**config.mk**
```make
export PLATFORM = ihp-sg13g2
export DESIGN_NAME = pipeline_hazard_ctrl
export DESIGN_NICKNAME = d
export VERILOG_FILES = /design/src/rtl/pipeline_hazard_ctrl.sv
export SDC_FILE = /design/constraint.sdc
export NUM_CORES = 1
export LEC_CHECK = 0
export ABC_AREA = 1
export BUFFER_PORTS_ARGS = -buffer_cell sg13g2_buf_4
export CORE_MARGIN = 22
export CORE_UTILIZATION = 55
export DETAILED_ROUTE_END_ITERATION = 10
export GPL_ROUTABILITY_DRIVEN = 1
export PLACE_DENSITY = 0.86
export SLEW_MARGIN = 20
export SYNTH_ARGS = -nofsm -noshare
export SYNTH_HDL_FRONTEND = slang
export SYNTH_SLANG_ARGS = --single-unit
```
**constraint.sdc**
```tcl
create_clock -name clk -period 2.25 [get_ports clk]
set_input_delay 0.45 -clock clk [delete_from_list [all_inputs] [get_ports clk]]
set_output_delay 0.45 -clock clk [all_outputs]
set_load 0.02 [all_outputs]
```
**src/rtl/pipeline_hazard_ctrl.sv**
```systemverilog
// Scoreboard-based hazard/flush controller for an in-order pipeline.
// Optional macro HAZARD_WB_BYPASS_EN: a same-cycle writeback to a source register does not stall.
module pipeline_hazard_ctrl (
    input  logic        clk,
    input  logic        reset,
    input  logic        id_valid,
    input  logic [4:0]  id_rs,
    input  logic [4:0]  id_rt,
    input  logic        id_uses_rt,
    input  logic        id_reg_write,
    input  logic [4:0]  id_rd,
    input  logic        wb_reg_write,
    input  logic [4:0]  wb_rd,
    input  logic        ex_branch_taken,
    output logic        pc_write_en,
    output logic        if_id_write_en,
    output logic        id_ex_bubble,
    output logic        if_id_flush,
    output logic [31:0] busy_mask,
    output logic [15:0] stall_count,
    output logic [1:0]  state
);

    typedef enum logic [1:0] {
        RUN   = 2'd0,
        STALL = 2'd1,
        FLUSH = 2'd2
    } state_e;

    state_e      state_q, state_d;
    logic [31:0] busy_q, busy_d;
    logic [15:0] stall_count_q, stall_count_d;

    logic wb_hit_rs, wb_hit_rt;
    logic rs_hazard, rt_hazard, hazard;
    logic flushing, stall_cycle, issue;

    always_comb begin
        wb_hit_rs = 1'b0;
        wb_hit_rt = 1'b0;
`ifdef HAZARD_WB_BYPASS_EN
        // Register file writes before it reads, so the pending value is visible this cycle.
        wb_hit_rs = wb_reg_write && (wb_rd != '0) && (wb_rd == id_rs);
        wb_hit_rt = wb_reg_write && (wb_rd != '0) && (wb_rd == id_rt);
`endif
    end

    always_comb begin
        rs_hazard   = (id_rs != '0) && busy_q[id_rs] && !wb_hit_rs;
        rt_hazard   = id_uses_rt && (id_rt != '0) && busy_q[id_rt] && !wb_hit_rt;
        hazard      = id_valid && (rs_hazard || rt_hazard);
        flushing    = ex_branch_taken || (state_q == FLUSH);
        stall_cycle = hazard && !flushing;
        issue       = id_valid && !hazard && (state_q != FLUSH) && !ex_branch_taken;
    end

    always_comb begin
        busy_d = busy_q;
        if (wb_reg_write && (wb_rd != '0)) begin
            busy_d[wb_rd] = 1'b0;
        end
        // Applied after the clear so a same-register set takes priority.
        if (issue && id_reg_write && (id_rd != '0)) begin
            busy_d[id_rd] = 1'b1;
        end
        busy_d[0] = 1'b0;
    end

    always_comb begin
        stall_count_d = stall_count_q;
        if (stall_cycle && (stall_count_q != '1)) begin
            stall_count_d = stall_count_q + 16'd1;
        end
    end

    always_comb begin
        state_d = RUN;
        case (state_q)
            RUN, STALL, FLUSH: begin
                if (ex_branch_taken) begin
                    state_d = FLUSH;
                end else if (hazard) begin
                    state_d = STALL;
                end else begin
                    state_d = RUN;
                end
            end
            default: state_d = RUN;
        endcase
    end

    always_comb begin
        pc_write_en    = 1'b1;
        if_id_write_en = 1'b1;
        id_ex_bubble   = 1'b0;
        if_id_flush    = 1'b0;
        if (!reset) begin
            pc_write_en    = 1'b0;
            if_id_write_en = 1'b0;
            id_ex_bubble   = 1'b1;
            if_id_flush    = 1'b1;
        end else if (flushing) begin
            id_ex_bubble   = 1'b1;
            if_id_flush    = 1'b1;
        end else if (hazard) begin
            pc_write_en    = 1'b0;
            if_id_write_en = 1'b0;
            id_ex_bubble   = 1'b1;
        end
    end

    always_ff @(posedge clk or negedge reset) begin
        if (!reset) begin
            state_q       <= RUN;
            busy_q        <= '0;
            stall_count_q <= '0;
        end else begin
            state_q       <= state_d;
            busy_q        <= busy_d;
            stall_count_q <= stall_count_d;
        end
    end

    always_comb begin
        busy_mask   = busy_q;
        stall_count = stall_count_q;
        state       = state_q;
    end

endmodule

```
* Word-level counts from Yosys, hierarchy flattened *
Cells that the tools add are included.

storage, ports and cells
  flip-flop bits (word level) = 49
  logic and storage cells = 63
  input bits = 27
  output and inout port bits = 54

operators by class
  $lt $le $gt $ge = 6
  $add $sub $neg = 1
  mux-type cells = 21
  equality and inequality tests = 4
  bitwise gates (word level) = 3
  reduce and logical (&&, ||, !) cells = 25

operator list
  operator               number
  $mux 32                2
  $and 32x32->32         1
  $not 32->32            1
  $or 32x32->32          1
  $lt 5x6->1 const B     4
  $reduce_bool 5->1      4
  $add 16x1->16 const B  1
  $ne 16x16->1 const B   1
  $logic_and 1x1->1      14
  $mux 1                 13
  $bmux 1 s5             2
  $demux 1 s5            2
  $ge 5x1->1 const B     2
  $mux 2                 2
  $logic_not 1->1        3
  $reduce_or 3->1        1
  $eq 2x1->1 const B     1
  $eq 2x2->1 const B     1
  $logic_not 2->1        1
  $logic_or 1x1->1       2
  $ne 2x2->1 const B     1

* Depth between registers and ports, before layout *
Gate-level depths: netlist (run 1).

  depth in word-level cells = 12
  depth in mapped cells = 18
  gate-level depth less buffers = 17

* Worst setup path before layout (run 1) *
Ideal clock, no wire load.

  kind = input to output
  start point = input port id_rt[0]
  end point = output port pc_write_en
  arrival time = 1.743 ns
  required time = 1.800 ns
  stages on the path = 17
  buffers on the path = 3
  setup slack = 0.057 ns
  path through = buf_2 -> inv_1 -> nand2_1 -> nor2b_1 -> nor2_1 -> nor2b_1 -> nand2_1 -> nand2_1 -> nor2_1 -> nor2b_1 -> nand2_1 -> nand2_1 -> nand2_1 -> inv_2 -> buf_1 -> nor2b_1 -> buf_1

on the way
  cells in the longest elaborated chain, start to end = 8
  elaborated cells on any way between the ends = 10
  those cells by class = 5 x mux; 5 x reduce/logical

ends and longest elaborated chain
  what                                                                      line  text
  from (decl)                                                               8     input logic [4:0] id_rt,
  $bmux 1 s5 / $reduce_bool 5->1 (equally long branches)                    50    rt_hazard = id_uses_rt && (id_rt != '0) && busy_q[id_rt] && !wb_hit_rt;
  $mux 1 (implied by the code) / $logic_and 1x1->1 (equally long branches)  50
  $logic_and 1x1->1 (*)                                                     50
  $logic_or 1x1->1 (*)                                                      51    hazard = id_valid && (rs_hazard || rt_hazard);
  $logic_and 1x1->1 (*)                                                     51
  $mux 1 (*) (3 in a row)                                                   -
  to (decl)                                                                 15    output logic pc_write_en,

Every way passes the cells marked *; elsewhere a longest branch is shown, timed or not. The select of a mux whose other input is x is not followed.

* Worst setup path after layout (run 1) *
  start point = input port id_rt[0]
  end point = output port id_ex_bubble

on the way
  cells in the longest elaborated chain, start to end = 8
  elaborated cells on any way between the ends = 10
  those cells by class = 5 x mux; 5 x reduce/logical

ends and longest elaborated chain
  what                                                                      line  text
  $bmux 1 s5 / $reduce_bool 5->1 (equally long branches)                    50
  $mux 1 (implied by the code) / $logic_and 1x1->1 (equally long branches)  50
  $logic_and 1x1->1 (*)                                                     50
  $logic_or 1x1->1 (*)                                                      51
  $logic_and 1x1->1 (*)                                                     51
  $mux 1 (*)                                                                105   end else if (hazard) begin
  $mux 1 (*)                                                                102   end else if (flushing) begin
  $mux 1 (*)                                                                97    if (!reset) begin
  to (decl)                                                                 17    output logic id_ex_bubble,

Marks and branches as above.

==> results of run 1 <==
path summary, 6_finish.rpt:
check                                from               to  slack [ps]  cells past startpoint
max                              id_rt[0]     id_ex_bubble         120                     14
min                              state[1]         state[1]         310                      1
max reg2reg                stall_count[0]  stall_count[12]         210                     11
min reg2reg                      state[1]         state[1]         310                      1
max in group asynchronous           reset   stall_count[6]        1110                      4
min in group asynchronous           reset  stall_count[11]         610                      2
sequential cells by signal, summed over array words and instances (netlist names):
name,cells
stall_count,16
state,2
busy_mask,31
routing by layer:
layer   share of wire (%)  routed length, um  vias up  global-route usage [%]
Metal5                  0                  0        -                       0
Metal4                6.8                963        0                   0.445
Metal3                 42               5910      181                    12.8
Metal2                 51               7280     1560                    23.9
Metal1                  -                  -     1790                       -
power by group:
part           internal (mW)  total [mW]  switching, mW
registers               1.25        1.30         0.0455
clock network          0.157       0.352          0.196
logic                  0.151       0.349          0.198
total                   1.56        2.00          0.439
critical path: stages:
cell and delay (ps):
buf_4 100, inv_1 130, nor2_2 160, nand2_1 80
nand3_1 60, nor2b_1 100, nor2_1 50, nor2b_1 60
nand2_1 100, nand2_1 70, inv_1 60, nor2_1 80
or2_1 90, buf_4 100
synthesized netlist by cell type (2+ instances only):
cell type  number
nand2_1       108
nand3_1        81
inv_1          60
dfrbpq_1       49
o21ai_1        32
nand2_2        22
nand4_1        21
buf_1          17
a21oi_1        16
nor3_1         16
nor2_1         12
nor2b_1        12
buf_2           5
xnor2_1         5
nand2b_1        4
xor2_1          3
and2_1          2
buf_4           2
nand3b_1        2
nor2_2          2
nor3_2          2
metrics by stage:
step	cells	hold WS (ps)	power, mW	setup slack, ps
2_1_floorplan	478	336	1.49	56.8
3_3_place_gp	559	292	1.65	160
3_5_place_dp	559	303	1.66	89.9
4_1_cts	575	315	2.00	84.1
5_1_grt	575	326	2.07	14.4
6_report	575	310	2.00	120
logic make-up (layout without fill, tap and decap cells):
| family | after synthesis | after routing | share of synthesized area [%] |
|---|---|---|---|
| DFF | 49 | 49 | 40.0 |
| and+or+nand+nor | 286 | 286 | 41.4 |
| AOI/OAI and AO/OA | 48 | 48 | 7.26 |
| other | 1 | 1 | 0.121 |
| xor gates and xnor gates | 8 | 8 | 1.94 |
| buffers and inverters | 86 | 183 | 9.26 |
cell type report:
cell class,instances,area (um^2),share of cell area (%)
tie cells,1,7.26,0.0995
clock inverters,7,38.1,0.522
clock buffers,9,131,1.79
multi-input cells,342,3040,41.7
inverters,61,334,4.58
repair buffers,106,1340,18.4
flip-flops and latches,49,2400,32.9
==> impl_metrics.csv, run 1 <==
group,metric,value,unit
global_routing,grt_max_degree,9,
drt,avgRoutedWirePerCell,24.6,um
place,place_area,7120,um^2
die,taps,0,
die,initial_utilization,56.4,%
sta,skew,12.2,ps
finish,fillCellCount,566,
finish,final_area,7290,um^2
synth,yosysWarnings,1,
synth,ys_seq_area_share,40.0,%
clock_tree,postCtsHoldBufs,0,
drt,postRouteAntennaNets,0,
synth,synth_cell_types,26,
finish,area_growth_syn_to_layout,21.6,%
sta,final-setup-viol-count,0,
power,powerDensity,274,nW/um^2
setup_path,cp-start-kind,"input pin",
drt,vias,3531,
place,routabilityCongestion,0.543,
setup_path,crit_fanout,8,
finish,drive_gt1_share,20.5,%
clock_tree,path_clk_slew,50,ps
synth,synth_nets,505,
sta,relSlewSlack,84.4,%
clock_tree,cts_post_setup_buffers_inserted,0,
clock_tree,insertion_delay,240,ps
die,rows,27,
clock_tree,cts_sinks,49,
clock_tree,cts_buffers,9,
sta,fin_crit,2130,ps
sta,hold_viol_final,0,
setup_path,cp-end-kind,"output pin",
finish,final_cell_mix,"nand2_1 (108), buf_4 (88), nand3_1 (81), inv_1 (67), dfrbpq_1 (49)",
clock_tree,cts_tree,"built",
clock_tree,cts_resized,0,
power,ir_drop,2.82,mV
synth,syn_avg_cell_area,12.5,um^2
sta,drv_fanout,0,
die,core,10600,um^2
synth,synthFlopType,"dfrbpq_1",
synth,synthCells,478,
sta,tns,0,ps
global_routing,gr-usage-all-layers,8.93,%
global_routing,antenna_found_initial,0,
finish,post-route-util,68.6,%
drt,drt_wl_total,14.2,mm
die,io_pins,81,
sta,fmax,470,MHz
sta,fin_crit_sh,94.7,%
drt,first_pass_iters,5,
synth,yosys-top-cells-area,"dfrbpq_1 (40%), nand2_1 (13%), nand3_1 (12%)",
sta,tightest_slew,391,ps
die,die_area,22000,um^2
finish,mostFrequentLayoutCell,"nand2_1",
drt,vias_per_cell,6.14,
finish,fin_nets,597,
synth,ys_seq_elements,49,
run,maxCapViolations,0,
global_routing,grt_pass1_vias,3364,
global_routing,grt_pass1_wl,22.1,mm
place,numPortBuffers,79,
synth,synthesis.area,6000,um^2
power,p_leak,248,nW
min_path,hold_path_class,"flop to flop",
setup_path,crit_arrival,1680,ps
die,die_w,148,um
synth,synth_top_area_share,40.0,%
sta,slew_viol_final,0,
outcome,status,"finished, final reports clean",
clock_tree,htreeDepth,3,
finish,diodes,0,
clock_tree,clockRootBuffer,"buf_4",
place,place.detailed.hpwl,12.0,mm
setup_path,crit_type,"input pin to output pin",
drt,remaining_drc_errors,0,
global_routing,grt_overflow,0,
sta,rsz0062_at_grt,"false",
synth,synth_area_leader_cell,"dfrbpq_1",
clock_tree,clockBufferDepth,2,
drt,drt_first_iter_violations,297,
setup_path,crit_required,1800,ps
die,die_y,148,um
(Power assumes the default switching activity.)
==> inputs of run 2 (changes only) <==
--- a/config.mk
+++ b/config.mk
@@ -6,13 +6,13 @@
 export NUM_CORES = 1
 export LEC_CHECK = 0
 export ABC_AREA = 1
-export BUFFER_PORTS_ARGS = -buffer_cell sg13g2_buf_4
 export CORE_MARGIN = 22
 export CORE_UTILIZATION = 55
 export DETAILED_ROUTE_END_ITERATION = 10
+export DONT_BUFFER_PORTS = 1
 export GPL_ROUTABILITY_DRIVEN = 1
-export PLACE_DENSITY = 0.86
-export SLEW_MARGIN = 20
+export PLACE_DENSITY = 0.77
+export SLEW_MARGIN = 30
 export SYNTH_ARGS = -nofsm -noshare
 export SYNTH_HDL_FRONTEND = slang
 export SYNTH_SLANG_ARGS = --single-unit
==> run 2 against run 1 <==
Core utilization down 12 points; combinational power is 48% lower; sequential share of layout area grew 6.7 points; die area unchanged; via count decreased by 11%; highest routed layer unchanged; register-to-register slack better by 70 ps; setup slack gained 71 ps; design area shrank 17%; routed wire length down 5.3%; non-clock buffer count decreased by 93; largest cell class unchanged; hold slack got worse by 19 ps; global-route usage is 0.52 points lower.
==> impl_metrics.csv, run 2 (same netlist as run 1, synthesis figures left out) <==
group,metric,value,unit
min_path,min-delay-start,"ex_branch_taken",
setup_path,r2r_setup_slack,280,ps
setup_path,crit_fanout,14,
clock_tree,cts_resized,0,
finish,largest_reg_flops,31,
clock_tree,cts_post_setup_buffers_inserted,0,
clock_tree,cts_sinks,49,
sta,skew,5.07,ps
sta,whs,291,ps
sta,slew_viol_final,0,
global_routing,grt_max_degree,52,
die,die_w,148,um
drt,wl_metal3,5.78,mm
sta,hold_viol_final,0,
place,dpl.cell_count,466,
global_routing,antenna_found_initial,0,
power,power,1.87,mW
die,die_y,148,um
setup_path,crit_arrival,1610,ps
setup_path,path_cells,"inv_1, nor2_2, nand2_1, nand3_1, nand2_1, nand2_1, nor2_1, nor2b_1, nand2_1, nand2_1, nand2_1, inv_2, nor2b_1, buf_8",
setup_path,path_delay_family,"simple AND/OR/NAND/NOR gates",
finish,final_cell_mix,"nand2_1 (108), nand3_1 (81), inv_1 (67), dfrbpq_1 (49), o21ai_1 (32)",
sta,rsz0062_at_grt,"false",
setup_path,r2r-start,"stall_count[0]",
power,p_sw,0.393,mW
global_routing,grt_pass1_vias,2872,
drt,vias,3155,
drt,drt_first_iter_violations,278,
clock_tree,clockRootBuffer,"buf_4",
drt,dr_wl_metal4,887,um
sta,tns,0,ps
setup_path,path_buf_inv,3,
drt,avgRoutedWirePerCell,27.8,um
global_routing,grt_pass1_wl,20.3,mm
clock_tree,path_clk_slew,50,ps
power,powerDensity,309,nW/um^2
setup_path,cp-start-kind,"input pin",
setup_path,cp-end-kind,"output pin",
sta,fmax,486,MHz
power,sw_frac_of_total,21.0,%
place,place.detailed.hpwl,10.9,mm
power,p_comb_share,9.7,%
place,routabilityCongestion,0.537,
outcome,status,"finished, final reports clean",
global_routing,gr-usage-all-layers,8.41,%
setup_path,cpPeakStageDelay,160,ps
power,internal_power,1.48,mW
sta,fin_crit,2060,ps
die,rows,27,
drt,wl_metal2,6.74,mm
setup_path,r2r_end,"stall_count[12]",
finish,area_growth_syn_to_layout,0.998,%
min_path,hold_path_class,"input pin to flop",
drt,drt_wl_total,13.4,mm
power,p_leak,306,nW
die,taps,0,
setup_path,r2r_cells,11,
clock_tree,cts_tree,"built",
run,maxCapViolations,0,
setup_path,crit_type,"input pin to output pin",
sta,final-setup-viol-count,0,
die,core,10600,um^2
clock_tree,insertion_delay,230,ps
setup_path,crit_required,1800,ps
power,ir_drop,3.97,mV
finish,diodes,0,
sta,fin_crit_sh,91.5,%
power,pwr-share-seq,71.4,%
drt,vias_per_cell,6.55,
drt,remaining_drc_errors,0,
clock_tree,postCtsHoldBufs,0,
die,initial_utilization,56.4,%
die,io_pins,81,
sta,drv_fanout,0,
place,numPortBuffers,0,
drt,first_pass_iters,4,
finish,mostFrequentLayoutCell,"nand2_1",
power,clkPwrFrac,18.9,%
die,die_area,22000,um^2
setup_path,slowest_stage,"nor2_2",
finish,drive_gt1_share,8.09,%
min_path,holdPathEnd,"state[1]",
finish,fillCellCount,615,
setup_path,cpMostUsedCell,"nand2_1",
clock_tree,clockBufferDepth,2,
clock_tree,htreeDepth,3,
drt,postRouteAntennaNets,0,
finish,post-route-util,57.0,%
sta,relSlewSlack,86.5,%
sta,tightest_slew,339,ps
finish,fin_nets,504,
finish,finalNonFillerCells,482,
clock_tree,cts_buffers,9,
global_routing,grt_overflow,0,
min_path,min_path_cells,2,
[run 2: layout make-up]
cell class	instances	area (um^2)	area share [%]
Clock inverter	7	38.1	0.629
Inverter	61	334	5.51
Sequential cell	49	2400	39.6
Clock buffer	9	131	2.16
Multi-Input combinational cell	342	3040	50.1
Tie cell	1	7.26	0.120
Timing Repair Buffer	13	112	1.86
[run 2: routing by layer]
metal	GRT usage, %	part of all wire (%)
Metal5	0	0
Metal3	12.5	43
Metal4	0.0848	6.6
Metal2	22.3	50
[run 2: worst max path at each step]
| stage | start | to | slack (ps) | cells past startpoint |
|---|---|---|---|---|
| 6_report | id_rt[0] | pc_write_en | 190 | 14 |
| 2_1_floorplan | id_rt[0] | pc_write_en | 60 | 17 |
| 4_1_cts | busy_mask[2] | pc_write_en | 190 | 15 |
| 3_3_place_gp | id_rt[0] | pc_write_en | 250 | 13 |
| 5_1_grt | busy_mask[3] | pc_write_en | 20 | 16 |
| 3_5_place_dp | id_rt[0] | pc_write_en | 220 | 14 |
[run 2: power by group through the flow]
stage | logic, mW | clock network (mW) | registers [mW]
detailed placement | 0.180 | 0 | 1.36
global placement | 0.173 | 0 | 1.36
global route | 0.203 | 0.399 | 1.34
finish | 0.182 | 0.354 | 1.34
CTS | 0.180 | 0.367 | 1.34
floorplan | 0.159 | 0 | 1.33
[run 2: worst reg2reg max path, stage by stage, from the launching register on]
cell	delay, ps
dfrbpq_1	290
nand2_2	120
nor3_2	170
nand4_1	260
nor3_2	130
nand4_1	190
nor2b_2	120
nand3_1	170
nand2_2	120
buf_2	180
nand2_2	70
nand2_2	30
[run 2: through the flow]
step	instance area (um^2)	worst slack, ps
after global placement	5890	246
after global routing	6060	18.6
final	6060	191
after floorplan	6000	56.8
after CTS	6060	191
after detailed placement	5890	216
==> inputs of run 3 (changes only) <==
--- a/config.mk
+++ b/config.mk
@@ -7,11 +7,11 @@
 export LEC_CHECK = 0
 export ABC_AREA = 1
 export CORE_MARGIN = 22
-export CORE_UTILIZATION = 55
+export CORE_UTILIZATION = 40
 export DETAILED_ROUTE_END_ITERATION = 10
 export DONT_BUFFER_PORTS = 1
 export GPL_ROUTABILITY_DRIVEN = 1
-export PLACE_DENSITY = 0.77
+export PLACE_DENSITY = 0.6
 export SLEW_MARGIN = 30
 export SYNTH_ARGS = -nofsm -noshare
 export SYNTH_HDL_FRONTEND = slang
==> constraint.sdc (replaced) <==
create_clock -name clk -period 2.3 [get_ports clk]
set_input_delay 0.46 -clock clk [delete_from_list [all_inputs] [get_ports clk]]
set_output_delay 0.46 -clock clk [all_outputs]
set_load 0.02 [all_outputs]
==> run 3 against run 2 <==
Sequential power about the same; cell count increased by 0.41%; design area increased by 0.33%; global-route usage decreased by 1.4 points; register-to-register slack improved by 130 ps; die area increased by 26%; clock skew increased by 7.0 ps; combinational power about the same; sequential cell count unchanged; critical endpoint unchanged.
==> impl_metrics.csv, run 3 (same netlist as run 1, synthesis figures left out) <==
group,metric,value,unit
clock_tree,cts_post_setup_buffers_inserted,0,
global_routing,gr-usage-all-layers,6.97,%
power,power,1.84,mW
run,maxCapViolations,0,
setup_path,crit_type,"input pin to output pin",
finish,diodes,0,
drt,postRouteAntennaNets,0,
setup_path,cp-end-kind,"output pin",
place,place_area,5910,um^2
clock_tree,cts_resized,0,
global_routing,grt_pass1_wl,21.7,mm
min_path,hold_path_class,"input pin to flop",
sta,final.setup.worst_slack,183,ps
finish,fin_nets,506,
clock_tree,cts_tree,"built",
clock_tree,htreeDepth,3,
drt,remaining_drc_errors,0,
global_routing,grt_pass1_vias,3002,
sta,tightest_slew,383,ps
global_routing,grt_overflow,0,
power,p_leak,550,nW
sta,slew_viol_final,0,
clock_tree,clockRootBuffer,"buf_4",
clock_tree,cts_sinks,49,
drt,drt_first_iter_violations,216,
die,die_y,166,um
sta,fin_crit,2120,ps
drt,vias,3126,
sta,fmax,472,MHz
outcome,status,"finished, final reports clean",
setup_path,crit_required,1840,ps
drt,avgRoutedWirePerCell,29.7,um
die,core,14700,um^2
clock_tree,insertion_delay,240,ps
finish,final_area,6080,um^2
sta,relSlewSlack,84.7,%
setup_path,crit_fanout,20,
die,die_w,166,um
die,io_pins,81,
sta,tns,0,ps
setup_path,r2r_setup_slack,410,ps
finish,mostFrequentLayoutCell,"nand2_1",
clock_tree,cts_buffers,9,
die,initial_utilization,40.7,%
finish,area_growth_syn_to_layout,1.33,%
place,routabilityCongestion,0.558,
clock_tree,clockBufferDepth,2,
die,die_area,27700,um^2
finish,finalNonFillerCells,484,
finish,drive_gt1_share,8.06,%
die,taps,0,
die,rows,32,
global_routing,grt_max_degree,52,
sta,drv_fanout,0,
sta,fin_crit_sh,92.0,%
clock_tree,path_clk_slew,50,ps
place,dpl.cell_count,468,
setup_path,crit_arrival,1660,ps
sta,skew,12.1,ps
drt,vias_per_cell,6.46,
clock_tree,postCtsHoldBufs,0,
power,ir_drop,5.34,mV
global_routing,antenna_found_initial,0,
power,powerDensity,303,nW/um^2
setup_path,cp-start-kind,"input pin",
place,preCtsSetupSlack,176,ps
sta,rsz0062_at_grt,"false",
finish,final_cell_mix,"nand2_1 (108), nand3_1 (81), inv_1 (67), dfrbpq_1 (49), o21ai_1 (32)",
drt,drt_wl_total,14.4,mm
place,place.detailed.hpwl,11.7,mm
drt,first_pass_iters,4,
sta,hold_viol_final,0,
place,numPortBuffers,0,
sta,final-setup-viol-count,0,
finish,largest_reg_flops,31,
-- run 3: cell count changes in the layout (fill, tap and decap cells not counted) --
| cell | before | now |
|---|---|---|
| buf_4 | 9 | 10 |
| buf_1 | 11 | 13 |
| buf_2 | 1 | 0 |
-- run 3: path summary, 6_finish.rpt --
kind	to	depth (start not counted)	start
setup / recovery	pc_write_en	13	id_rs[2]
hold reg to reg	stall_count[8]	2	stall_count[8]
max in group asynchronous	busy_mask[31]	0	reset
min in group asynchronous	state[0]	0	reset
setup reg to reg	stall_count[5]	11	stall_count[0]
hold / removal	state[1]	2	ex_branch_taken
-- run 3: worst max-delay path: stages --
cell and delay (ps):
inv_1 90, buf_1 170, nand2_1 90, nand3_1 50, nand3_1 80, nand3_1 50
nand3_1 80, nand2_1 60, nand2_1 90, nand2_1 130, inv_2 80, nor2b_1 100
buf_8 110
-- run 3: through the flow --
step	hold slack, ps	utilization, %
global route	272	41.2
finish	306	41.2
global placement	361	40.1
CTS	285	41.2
floorplan	336	-
detailed placement	365	40.1
-- run 3: routing by layer --
metal,wire length (um),track usage [%]
Metal2,7470,17.7
Metal3,6410,11.0
Metal4,494,0
Metal5,25,0
-- run 3: final cells by class --
type	instances	area, um^2
Clock inverter	7	38.1
Inverter	61	334
Fill cell	985	8670
Timing Repair Buffer	15	132
Sequential cell	49	2400
Tie cell	1	7.26
Multi-Input combinational cell	342	3040
Clock buffer	9	131
-- run 3: power breakdown --
group | internal [mW] | switching [mW]
clock network | 0.154 | 0.200
registers | 1.22 | 0.0838
logic | 0.0694 | 0.110
total | 1.45 | 0.394
